## config.mk

```make
export PLATFORM = asap7
export DESIGN_NAME = hazard_stall_ctrl
export DESIGN_NICKNAME = d
export VERILOG_FILES = /design/src/rtl/hazard_stall_ctrl.sv
export SDC_FILE = /design/constraint.sdc
export NUM_CORES = 1
export LEC_CHECK = 0
export BUFFER_PORTS_ARGS = -buffer_cell BUFx2_ASAP7_75t_R
export CAP_MARGIN = 20
export CORE_ASPECT_RATIO = 0.5
export CORE_MARGIN = 2
export CORE_UTILIZATION = 30
export CORNER = WC
export DETAILED_ROUTE_END_ITERATION = 16
export SLEW_MARGIN = 25
export SYNTH_ARGS = -nofsm -noshare
export SYNTH_HDL_FRONTEND = slang
export SYNTH_SLANG_ARGS = --single-unit
export TNS_END_PERCENT = 5
```

## constraint.sdc

```tcl
# times in ps, capacitances in fF
create_clock -name clock_i -period 1262 [get_ports clock_i]
set_input_delay 126.2 -clock clock_i [delete_from_list [all_inputs] [get_ports clock_i]]
set_output_delay 126.2 -clock clock_i [all_outputs]
set_load 1 [all_outputs]
```

## src/rtl/hazard_stall_ctrl.sv

```systemverilog
// Pipeline sequencing controller: RAW hazard detection for the decode stage,
// taken-branch flush of IF/ID, full-pipeline freeze while a data-memory access
// is outstanding (with timeout), and saturating stall/flush statistics.
//
// state    | meaning
// ---------+----------------------------------------------------------------
// RUN      | normal flow; hazards stall ID, taken branches flush IF/ID
// MEM_WAIT | data-memory access outstanding; whole pipeline frozen
// ERR      | memory never answered; pipeline frozen until reset
module hazard_stall_ctrl #(
  parameter int MEM_TIMEOUT = 64,
  parameter int CNT_W       = 16
) (
  input  logic             clock_i,
  input  logic             reset_i,
  input  logic             forward_en_i,
  input  logic [4:0]       src1_i,
  input  logic [4:0]       src2_i,
  input  logic             is_imm_i,
  input  logic             st_or_bne_i,
  input  logic [1:0]       branch_comm_i,
  input  logic             branch_taken_i,
  input  logic [4:0]       exe_dest_i,
  input  logic             exe_wb_en_i,
  input  logic             exe_mem_r_en_i,
  input  logic [4:0]       mem_dest_i,
  input  logic             mem_wb_en_i,
  input  logic             mem_access_i,
  input  logic             mem_ready_i,
  output logic             hazard_detected_o,
  output logic             freeze_pc_o,
  output logic             freeze_if_id_o,
  output logic             flush_if_id_o,
  output logic             freeze_all_o,
  output logic             mem_timeout_err_o,
  output logic [CNT_W-1:0] stall_cnt_o,
  output logic [CNT_W-1:0] flush_cnt_o
);

  localparam int WAIT_W = $clog2(MEM_TIMEOUT + 1);

  typedef enum logic [1:0] {
    RUN      = 2'd0,
    MEM_WAIT = 2'd1,
    ERR      = 2'd2
  } state_e;

  state_e            state_q, state_d;
  logic [WAIT_W-1:0] wait_q, wait_d;
  logic              err_q, err_d;
  logic [CNT_W-1:0]  stall_q, stall_d;
  logic [CNT_W-1:0]  flush_q, flush_d;

  logic use1, use2;
  logic exe_match, mem_match;
  logic exe_wb_hit, load_hit, mem_wb_hit;
  logic is_branch;
  logic raw;

  logic haz, fpc, fif, fl, fa;

  // RAW detection on the operands ID is about to read; register 0 never hazards
  always_comb begin
    use1       = (src1_i != 5'd0);
    use2       = (!is_imm_i || st_or_bne_i) && (src2_i != 5'd0);
    exe_match  = (use1 && (src1_i == exe_dest_i)) || (use2 && (src2_i == exe_dest_i));
    mem_match  = (use1 && (src1_i == mem_dest_i)) || (use2 && (src2_i == mem_dest_i));
    exe_wb_hit = exe_match && exe_wb_en_i;
    load_hit   = exe_wb_hit && exe_mem_r_en_i;
    mem_wb_hit = mem_match && mem_wb_en_i;
    is_branch  = (branch_comm_i != 2'd0);
    // Branches compare in ID, so forwarding into EXE cannot help them.
    if (forward_en_i) begin
      raw = load_hit || (is_branch && (exe_wb_hit || mem_wb_hit));
    end else begin
      raw = exe_wb_hit || mem_wb_hit;
    end
  end

  // Next-state and output decode; memory freeze beats hazard beats flush
  always_comb begin
    state_d = state_q;
    wait_d  = wait_q;
    err_d   = err_q;
    haz     = 1'b0;
    fpc     = 1'b0;
    fif     = 1'b0;
    fl      = 1'b0;
    fa      = 1'b0;
    case (state_q)
      RUN: begin
        if (mem_access_i && !mem_ready_i) begin
          fa      = 1'b1;
          fpc     = 1'b1;
          fif     = 1'b1;
          state_d = MEM_WAIT;
          wait_d  = WAIT_W'(1);
        end else if (raw) begin
          haz = 1'b1;
          fpc = 1'b1;
          fif = 1'b1;
        end else begin
          fl = branch_taken_i;
        end
      end
      MEM_WAIT: begin
        fa  = 1'b1;
        fpc = 1'b1;
        fif = 1'b1;
        if (mem_ready_i) begin
          state_d = RUN;
          wait_d  = '0;
        end else begin
          wait_d = wait_q + WAIT_W'(1);
          if (wait_d == WAIT_W'(MEM_TIMEOUT)) begin
            state_d = ERR;
            err_d   = 1'b1;
          end
        end
      end
      ERR: begin
        fa    = 1'b1;
        fpc   = 1'b1;
        fif   = 1'b1;
        err_d = 1'b1;
      end
      default: begin
        state_d = RUN;
        wait_d  = '0;
      end
    endcase
    // Outputs must read zero for the whole time reset is held.
    if (reset_i) begin
      haz = 1'b0;
      fpc = 1'b0;
      fif = 1'b0;
      fl  = 1'b0;
      fa  = 1'b0;
    end
  end

  // Saturating statistics: stall cycles and taken-branch flushes
  always_comb begin
    stall_d = stall_q;
    flush_d = flush_q;
    if (fpc && (stall_q != {CNT_W{1'b1}})) begin
      stall_d = stall_q + CNT_W'(1);
    end
    if (fl && (flush_q != {CNT_W{1'b1}})) begin
      flush_d = flush_q + CNT_W'(1);
    end
  end

  // State, wait counter, sticky error and statistics registers
  always_ff @(posedge clock_i or posedge reset_i) begin
    if (reset_i) begin
      state_q <= RUN;
      wait_q  <= '0;
      err_q   <= 1'b0;
      stall_q <= '0;
      flush_q <= '0;
    end else begin
      state_q <= state_d;
      wait_q  <= wait_d;
      err_q   <= err_d;
      stall_q <= stall_d;
      flush_q <= flush_d;
    end
  end

  assign hazard_detected_o = haz;
  assign freeze_pc_o       = fpc;
  assign freeze_if_id_o    = fif;
  assign flush_if_id_o     = fl;
  assign freeze_all_o      = fa;
  assign mem_timeout_err_o = err_q;
  assign stall_cnt_o       = stall_q;
  assign flush_cnt_o       = flush_q;

endmodule
```

==> results.toml, run 1 <==
[route]
wl_um = 808
drtPass1Iterations = 3
postRouteAntennaNets = 0
wl_per_cell_um = 1.87
dr.first_iter.drc_count = 52
drt-vias-per-instance = 6.39
drc = 0
num_vias = 2767

[setup_path]
reg2reg_depth = 6
crit_family = "compound AO/OA/AOI/OAI gates"
reg2reg_slack_ps = 677
cp_max_fo = 18
path_class = "in -> out"
crit_required_ps = 1136
reg2reg_from = "flush_cnt_o[0]"
critPathSlowestCell = "AO221x1"
max_stage_delay_ps = 135
cp.depth = 7
worstSetupStartpoint = "src2_i[3]"
arrival_ps = 529
critical_path_buf_inv_count = 3
startpoint_type = "input pin"
cp-endpoint = "flush_if_id_o"
reg2reg_to = "flush_cnt_o[3]"
cpMostUsedCell = "BUFx2"
path_cells = "BUFx2, XNOR2x2, AND5x1, AO22x1, AO221x1, INVx1, BUFx2"
end_kind = "output pin"

[global_routing]
grt_pass1_vias = 2603
grt_max_degree = 28
grt-ovfl-total = 0
grtUsageTotal_pct = 4.08
grt_pass1_wl_um = 1320

[sta]
finalSetupTns_ps = 0
fmax_ghz = 1.53
setup_ws_ps = 607
rsz0062_at_grt = "false"
whs_ps = 71.1
finalSetupViolCount = 0
clock-skew-final_ps = 6.95
max_slew_margin_pct = 33.5
final_hold_viol_count = 0
finalCritPeriodShare_pct = 51.9
tightest_slew_ps = 213
finalMaxSlewViolations = 0
min_period_ps = 655

[yosys]
async_flop_share_pct = 100
yosysUniqueCellTypes = 39
ys_seq_elements = 42
syn_avg_cell_area_um2 = 0.146
ys_warn_count = 1
synth_most_common_cell = "INVx1"
synth_flop_cell = "DFFASRHQNx1"
syn-instance-count = 266
synthTopCellsByCount = "INVx1 (51), DFFASRHQNx1 (42), XNOR2x2 (28)"
synthTopCellsByArea = "DFFASRHQNx1 (41%), XNOR2x2 (12%), INVx1 (5.8%), XNOR2x1 (5.4%), OR3x1 (3.6%)"
syn_area_um2 = 38.8
seq_area_frac_synth_pct = 41.1
synth_top_area_cell = "DFFASRHQNx1"
yosysTopAreaCellShare_pct = 41.1

[layout]
num-nets-final = 407
drive_above_1_share_pct = 36.8
area_delta_synth_final_pct = 22.2
diodes = 0

[clock_tree]
cts_sinks = 42
cts_root_buf = "BUFx4"
clk_latency_ps = 82
cts_tree = "done"
holdBufCountCts = 0
clockBufferDepth = 2
cts.clk_slew.worst_paths_ps = 38
htree_levels = 2
postCtsSetupBuffers = 0
cts_made_buffers = 5
cts-resized-gates = 0

[power_and_ir_drop]
ir_worst_vdd_mv = 0.545
p_leak_uw = 0.450
power.density_nw_per_um2 = 2010

[die]
die_y_um = 12.0
die-area_um2 = 242
start_util_pct = 31.0
die_x_um = 20.1
io-pin-count = 71
rows = 29
core_area_um2 = 125

[placement]
dp_slack_ps = 610
hpwlAfterDp_um = 664
port-buffer-count = 70
routabilityCongestion = 0.545

[outcome]
status = "finished, final reports clean"

[hold_path]
holdCritPathClass = "in -> async"

[job]
drv_cap = 0
[cells in the final DEF, fill, tap and decap left out, types with 3 or more instances in the layout]
| master | netlist | final |
|---|---|---|
| AND2x2 | 6 | 6 |
| AND3x1 | 10 | 10 |
| AND4x1 | 3 | 3 |
| AND5x1 | 3 | 3 |
| AO21x1 | 3 | 3 |
| AO22x1 | 4 | 4 |
| AO32x1 | 5 | 5 |
| AOI22x1 | 6 | 6 |
| BUFx2 | 8 | 72 |
| BUFx4 | 0 | 5 |
| DFFASRHQNx1 | 42 | 42 |
| INVx1 | 51 | 50 |
| NAND2x1 | 6 | 6 |
| NOR2x1 | 6 | 6 |
| OA21x2 | 5 | 5 |
| OAI21x1 | 4 | 4 |
| OR2x2 | 6 | 6 |
| OR3x1 | 16 | 16 |
| OR4x1 | 12 | 12 |
| OR5x1 | 8 | 8 |
| TIEHIx1 | 1 | 42 |
| XNOR2x1 | 12 | 12 |
| XNOR2x2 | 28 | 28 |
[worst register-to-register path, stage by stage, from the launching register on]
cell         delay (ps)
DFFASRHQNx1         131
OR5x2               102
OR5x1               104
OR3x2                79
NOR3x2               53
OR5x1                58
XNOR2x2              36
[routing by layer]
layer  wire [µm]  part of all wire [%]  GRT usage [%]
M7             0                     0              0
M5            43                   5.3           1.41
M3           396                    49           8.37
M2           290                    36           8.14
M6             0                     0              0
M4            77                   9.5           1.91
[registers in the layout, summed over array words and instances, names as in the netlist]
register	flops
state_q	2
wait_q	7
flush_cnt_o	16
stall_cnt_o	16
mem_timeout_err_o	1
[logic make-up (layout without fill, tap and decap cells)]
| logic type | after synthesis | in the layout | share of synthesized area, % |
|---|---|---|---|
| AND/OR/NAND/NOR | 86 | 86 | 22.3 |
| buffers and inverters | 62 | 130 | 8.16 |
| flip-flops | 42 | 42 | 41.1 |
| XOR/XNOR | 41 | 41 | 17.4 |
| AO/OA/AOI/OAI | 34 | 34 | 10.9 |
| other | 1 | 42 | 0.113 |
[how the worst min path moves through the flow]
stage | from | endpoint | slack [ps] | cells past startpoint
CTS | reset_i | wait_q[5] | 72 | 2
floorplan | stall_cnt_o[5] | stall_cnt_o[5] | 87 | 1
finish | reset_i | wait_q[5] | 71 | 2
detailed placement | stall_cnt_o[6] | stall_cnt_o[6] | 92 | 1
global route | reset_i | wait_q[5] | 69 | 2
global placement | stall_cnt_o[5] | stall_cnt_o[5] | 92 | 1
[power breakdown]
| part | total (µW) | internal (µW) | switching [µW] |
|---|---|---|---|
| Combinational | 35.5 | 18.7 | 16.4 |
| Sequential | 40.7 | 33.9 | 6.74 |
| Clock | 19.0 | 8.78 | 10.2 |
| Total | 95.2 | 61.4 | 33.4 |
[cell type report]
type | count | area (µm²)
tap | 58 | 1.69
multi-input combinational | 161 | 19.6
clock inverter | 1 | 0.117
timing repair buffer | 71 | 5.18
inverter | 51 | 2.25
clock buffer | 7 | 0.758
sequential | 42 | 15.9
tie | 42 | 1.84
fill | 611 | 77.8
[stage by stage]
stage                     power [µW]  std cells  utilization (%)  instance area (µm²)
after global routing             100        433             37.9                 47.4
after CTS                       96.5        433             37.9                 47.4
after floorplan                 65.2        307                -                 40.6
after detailed placement        77.5        425             37.2                 46.5
after global placement          77.3        425             37.2                 46.5
final                           95.2        433             37.9                 47.4
No activity file was read; power rests on OpenSTA's default activity.
==> run 2: changes to the inputs <==
- clock period: 1262 -> 600 ps (I/O delays scaled with it)
==> run 2 against run 1 <==
Against the previous run: clock power is 84% higher; largest power group unchanged; register-to-register slack worse by 610 ps; combinational power is 120% higher; worst setup slack worse by 580 ps; final cell count is 1.8% higher; design area is 1.4% higher.
==> results.toml, run 2 (synthesized netlist as in run 1, its figures left out) <==
[clock_tree]
clk_latency_ps = 82
cts.clk_slew.worst_paths_ps = 39
cts_sinks = 42
clockBufferDepth = 2
cts_tree = "done"
cts-resized-gates = 0
cts_root_buf = "BUFx4"
htree_levels = 2
cts_made_buffers = 5

[power_and_ir_drop]
pwr-share-comb_pct = 40.0
sw_frac_of_total_pct = 35.9
ir_worst_vdd_mv = 1.47
p_switching_uw = 71.0
p_leak_uw = 0.463
seqPwrFrac_pct = 42.3
power.density_nw_per_um2 = 4120
clkPwrFrac_pct = 17.7
p_int_uw = 126
power_uw = 198

[die]
die_y_um = 12.0
start_util_pct = 31.0
die-area_um2 = 242
io-pin-count = 71
die_x_um = 20.1
core_area_um2 = 125
rows = 29

[setup_path]
reg2reg_to = "flush_cnt_o[3]"
crit_required_ps = 540
reg2reg_slack_ps = 63
reg2reg_depth = 6
reg2reg_from = "flush_cnt_o[1]"
cp_max_fo = 16
path_class = "reg -> out"
end_kind = "output pin"
startpoint_type = "flop"
arrival_ps = 510

[outcome]
status = "finished, final reports clean"

[route]
drc = 0
postRouteAntennaNets = 0
wl_m3_um = 415
wl_um = 839
num_vias = 2832
drt-vias-per-instance = 6.42
route.m4.wl_um = 83
drtPass1Iterations = 2
routedLengthm2_um = 302
wl_per_cell_um = 1.90
dr.first_iter.drc_count = 30

[layout]
diodes = 0
drive_above_1_share_pct = 38.1
final_cell_area_um2 = 48.1
layout_commonest_cell = "BUFx2"
area_delta_synth_final_pct = 24.0
final_cell_mix = "BUFx2 (78), INVx1 (50), DFFASRHQNx1 (42), TIEHIx1 (42), XNOR2x2 (28)"
instances_no_fill = 441
fillCellCount = 641
num-nets-final = 416

[sta]
final_hold_viol_count = 0
min_period_ps = 570
tightest_slew_ps = 184
rsz0062_at_grt = "false"
clock-skew-final_ps = 5.81
fmax_ghz = 1.75
finalSetupViolCount = 0
finalMaxSlewViolations = 0
finalSetupTns_ps = 0
max_slew_margin_pct = 42.6
finalCritPeriodShare_pct = 95.0

[global_routing]
grt-ovfl-total = 0
grt_pass1_vias = 2628
grtUsageTotal_pct = 4.13
grt_max_degree = 17
grt_pass1_wl_um = 1320

[job]
drv_cap = 0

[placement]
port-buffer-count = 70
placedCellCount = 433
routabilityCongestion = 0.554
place_area_um2 = 47.3
hpwlAfterDp_um = 701

[hold_path]
holdCritPathClass = "in -> async"
run 2: critical path: stages, from the launching register on:
cell         delay (ps)
DFFASRHQNx1         126
NAND2x1              35
AO21x1               56
OR3x1                39
AO221x1              98
INVx1                31
BUFx2                38
run 2: worst max-delay path by stage:
stage               start         endpoint  slack [ps]  cells past startpoint
2_1_floorplan     reset_i   stall_cnt_o[6]          32                      6
3_3_place_gp    src2_i[2]  flush_cnt_o[14]          62                      8
3_5_place_dp    src2_i[3]  flush_cnt_o[14]          62                      8
4_1_cts        state_q[1]    flush_if_id_o          27                      6
5_1_grt        state_q[1]    flush_if_id_o           1                      6
6_report       state_q[1]    flush_if_id_o          30                      6
run 2: repair_timing:
item | 4_1_cts | 5_1_grt
endpoints found under the hold margin | 6 | 0
hold buffers | 1 | 0
setup buffers | 0 | 0
run 2: through the flow:
step	utilization, %	worst slack (ps)	hold WS [ps]
6_report	38.4	29.8	16.6
5_1_grt	38.4	1.23	14.3
4_1_cts	38.4	27.4	16.4
3_5_place_dp	37.8	62.3	85.2
3_3_place_gp	37.5	62.5	83.4
2_1_floorplan	-	32.1	86.8
run 2: cell type report:
| type | instances | area, µm² | area share [%] |
|---|---|---|---|
| timing repair buffer | 80 | 6.05 | 12.6 |
| inverter | 51 | 2.25 | 4.67 |
| multi-input combinational | 161 | 19.6 | 40.9 |
| tap | 58 | 1.69 | 3.52 |
| clock inverter | 1 | 0.0875 | 0.182 |
| tie | 42 | 1.84 | 3.82 |
| clock buffer | 6 | 0.583 | 1.21 |
| sequential | 42 | 15.9 | 33.1 |
run 2: layer usage:
| metal | vias up | global-route usage [%] | part of all wire (%) |
|---|---|---|---|
| M6 | 0 | 0 | 0 |
| M7 | - | 0 | 0 |
| M1 | 1068 | - | - |
| M5 | 0 | 1.34 | 4.5 |
| M2 | 1547 | 8.23 | 36 |
| M4 | 51 | 1.92 | 9.9 |
| M3 | 166 | 8.53 | 49 |
run 2: power groups by stage:
stage / clock [µW] / combinational, µW / sequential [µW]
floorplan: 0 / 51.9 / 85.0
global placement: 0 / 79.5 / 85.0
detailed placement: 0 / 80.4 / 85.0
CTS: 35.3 / 80.5 / 83.7
global route: 37.4 / 84.1 / 84.8
finish: 35.0 / 79.2 / 83.7
==> run 3: changes to the inputs <==
- CORE_UTILIZATION: 30 -> 50
- PLACE_DENSITY: not set -> 0.79
==> run 3 against run 2 <==
Against the previous run: die area decreased by 30%; via count fell by 1.0%; clock power is 23% higher; hold slack better by 0.68 ps; sequential power grew 2%; critical path depth unchanged; sequential share of layout area increased by 0.64 points; clock skew increased by 1.3 ps; core utilization rose by 26 points; critical endpoint is now flush_cnt_o[3]; highest routed layer unchanged.
==> results.toml, run 3 (synthesized netlist as in run 1, its figures left out) <==
[placement]
routabilityCongestion = 0.568
port-buffer-count = 70
hpwlAfterDp_um = 669
placedCellCount = 412

[layout]
fillCellCount = 370
final_cell_mix = "BUFx2 (73), INVx1 (50), DFFASRHQNx1 (42), TIEHIx1 (42), XNOR2x2 (28)"
multiInputGateArea_um2 = 19.7
register_area_um2 = 15.9
diodes = 0
layout_commonest_cell = "BUFx2"
num-nets-final = 408
area_delta_synth_final_pct = 21.6
drive_above_1_share_pct = 37.2
instances_no_fill = 420

[setup_path]
reg2reg_slack_ps = 37
reg2reg_to = "flush_cnt_o[3]"
critPathSlowestCell = "DFFASRHQNx1"
max_stage_delay_ps = 111
end_kind = "flop"
cpMostUsedCell = "OR5x1"
reg2reg_from = "flush_cnt_o[2]"
startpoint_type = "flop"
crit_required_ps = 655
worstSetupStartpoint = "flush_cnt_o[2]"
cp_max_fo = 14
path_class = "reg -> reg"
path_cells = "OR5x2, OR5x1, OR3x2, NOR3x2, OR5x1, XNOR2x2"
reg2reg_depth = 6
arrival_ps = 618

[power_and_ir_drop]
power.density_nw_per_um2 = 4320
power_uw = 204
ir_worst_vdd_mv = 2.22
p_leak_uw = 0.454

[clock_tree]
cts_tree = "done"
clk_latency_ps = 81
postCtsSetupBuffers = 0
cts_sinks = 42
clockBufferDepth = 2
htree_levels = 2
cts.clk_slew.worst_paths_ps = 39
cts_root_buf = "BUFx4"
cts_made_buffers = 5

[job]
drv_cap = 0

[die]
core_area_um2 = 73.5
die_x_um = 16.5
rows = 22
start_util_pct = 52.8
io-pin-count = 71
die-area_um2 = 168
die_y_um = 10.2

[global_routing]
grt_pass1_vias = 2597
grt_pass1_wl_um = 1280
grt_max_degree = 24
grt-ovfl-total = 0
grtUsageTotal_pct = 5.88

[sta]
max_slew_margin_pct = 50.9
finalSetupViolCount = 0
final_hold_viol_count = 0
whs_ps = 17.3
clock-skew-final_ps = 7.08
tightest_slew_ps = 157
fmax_ghz = 1.78
finalSetupTns_ps = 0
rsz0062_at_grt = "false"
finalMaxSlewViolations = 0
finalCritPeriodShare_pct = 93.8
min_period_ps = 563

[route]
wl_per_cell_um = 1.91
drtPass1Iterations = 3
wl_m3_um = 367
postRouteAntennaNets = 0
drc = 0
num_vias = 2803
routedLengthm2_um = 282
route.m4.wl_um = 116
drt-vias-per-instance = 6.67
wl_um = 804
dr.first_iter.drc_count = 66

[hold_path]
holdCritPathClass = "in -> async"

[outcome]
status = "finished, final reports clean"
[run 3: how the worst max path moves through the flow]
stage | to | slack [ps]
floorplan | stall_cnt_o[6] | 32
global placement | flush_cnt_o[3] | 52
detailed placement | flush_cnt_o[7] | 43
CTS | flush_if_id_o | 19
global route | flush_cnt_o[3] | 24
finish | flush_cnt_o[3] | 37
[run 3: report_power, final]
group	switching (µW)	internal [µW]	total, µW
clock	20.1	22.9	43.0
sequential	13.5	71.4	85.0
combinational	35.7	39.7	75.7
total	69.4	134	204
[run 3: area by class of cell]
cell class	count	share of cell area, %
multi-input cells	161	41.7
flip-flops and latches	42	33.8
repair buffers	72	11.1
inverters	51	4.76
tie cells	42	3.90
well taps	44	2.72
clock buffers	8	2.04
[run 3: what timing repair did]
| item | in CTS | in global routing |
|---|---|---|
| gates resized for setup | 0 | 1 |
| hold buffers | 0 | 0 |
| endpoints found under the setup margin | 0 | 1 |
[run 3: per-layer routing]
layer,part of all wire (%),track usage [%],vias up
M3,46,11.3,197
M2,35,12.4,1516
M1,-,-,1053
M6,0,0,0
M4,14,3.39,37
M7,0,0,-
M5,4.6,1.75,0
[run 3: through the flow]
step	cell area, µm²	worst slack (ps)	utilization (%)
2_1_floorplan	40.6	32.1	-
3_3_place_gp	46.2	52.1	62.9
3_5_place_dp	46.2	43.2	62.9
4_1_cts	47.1	19.0	64.2
5_1_grt	47.2	24.4	64.2
6_report	47.2	37.1	64.2
[run 3: critical path, delay by kind of cell (launching register included)]
kind	cells	cell delay [ps]
flops	1	111
xor+xnor	1	35
simple gates	5	390
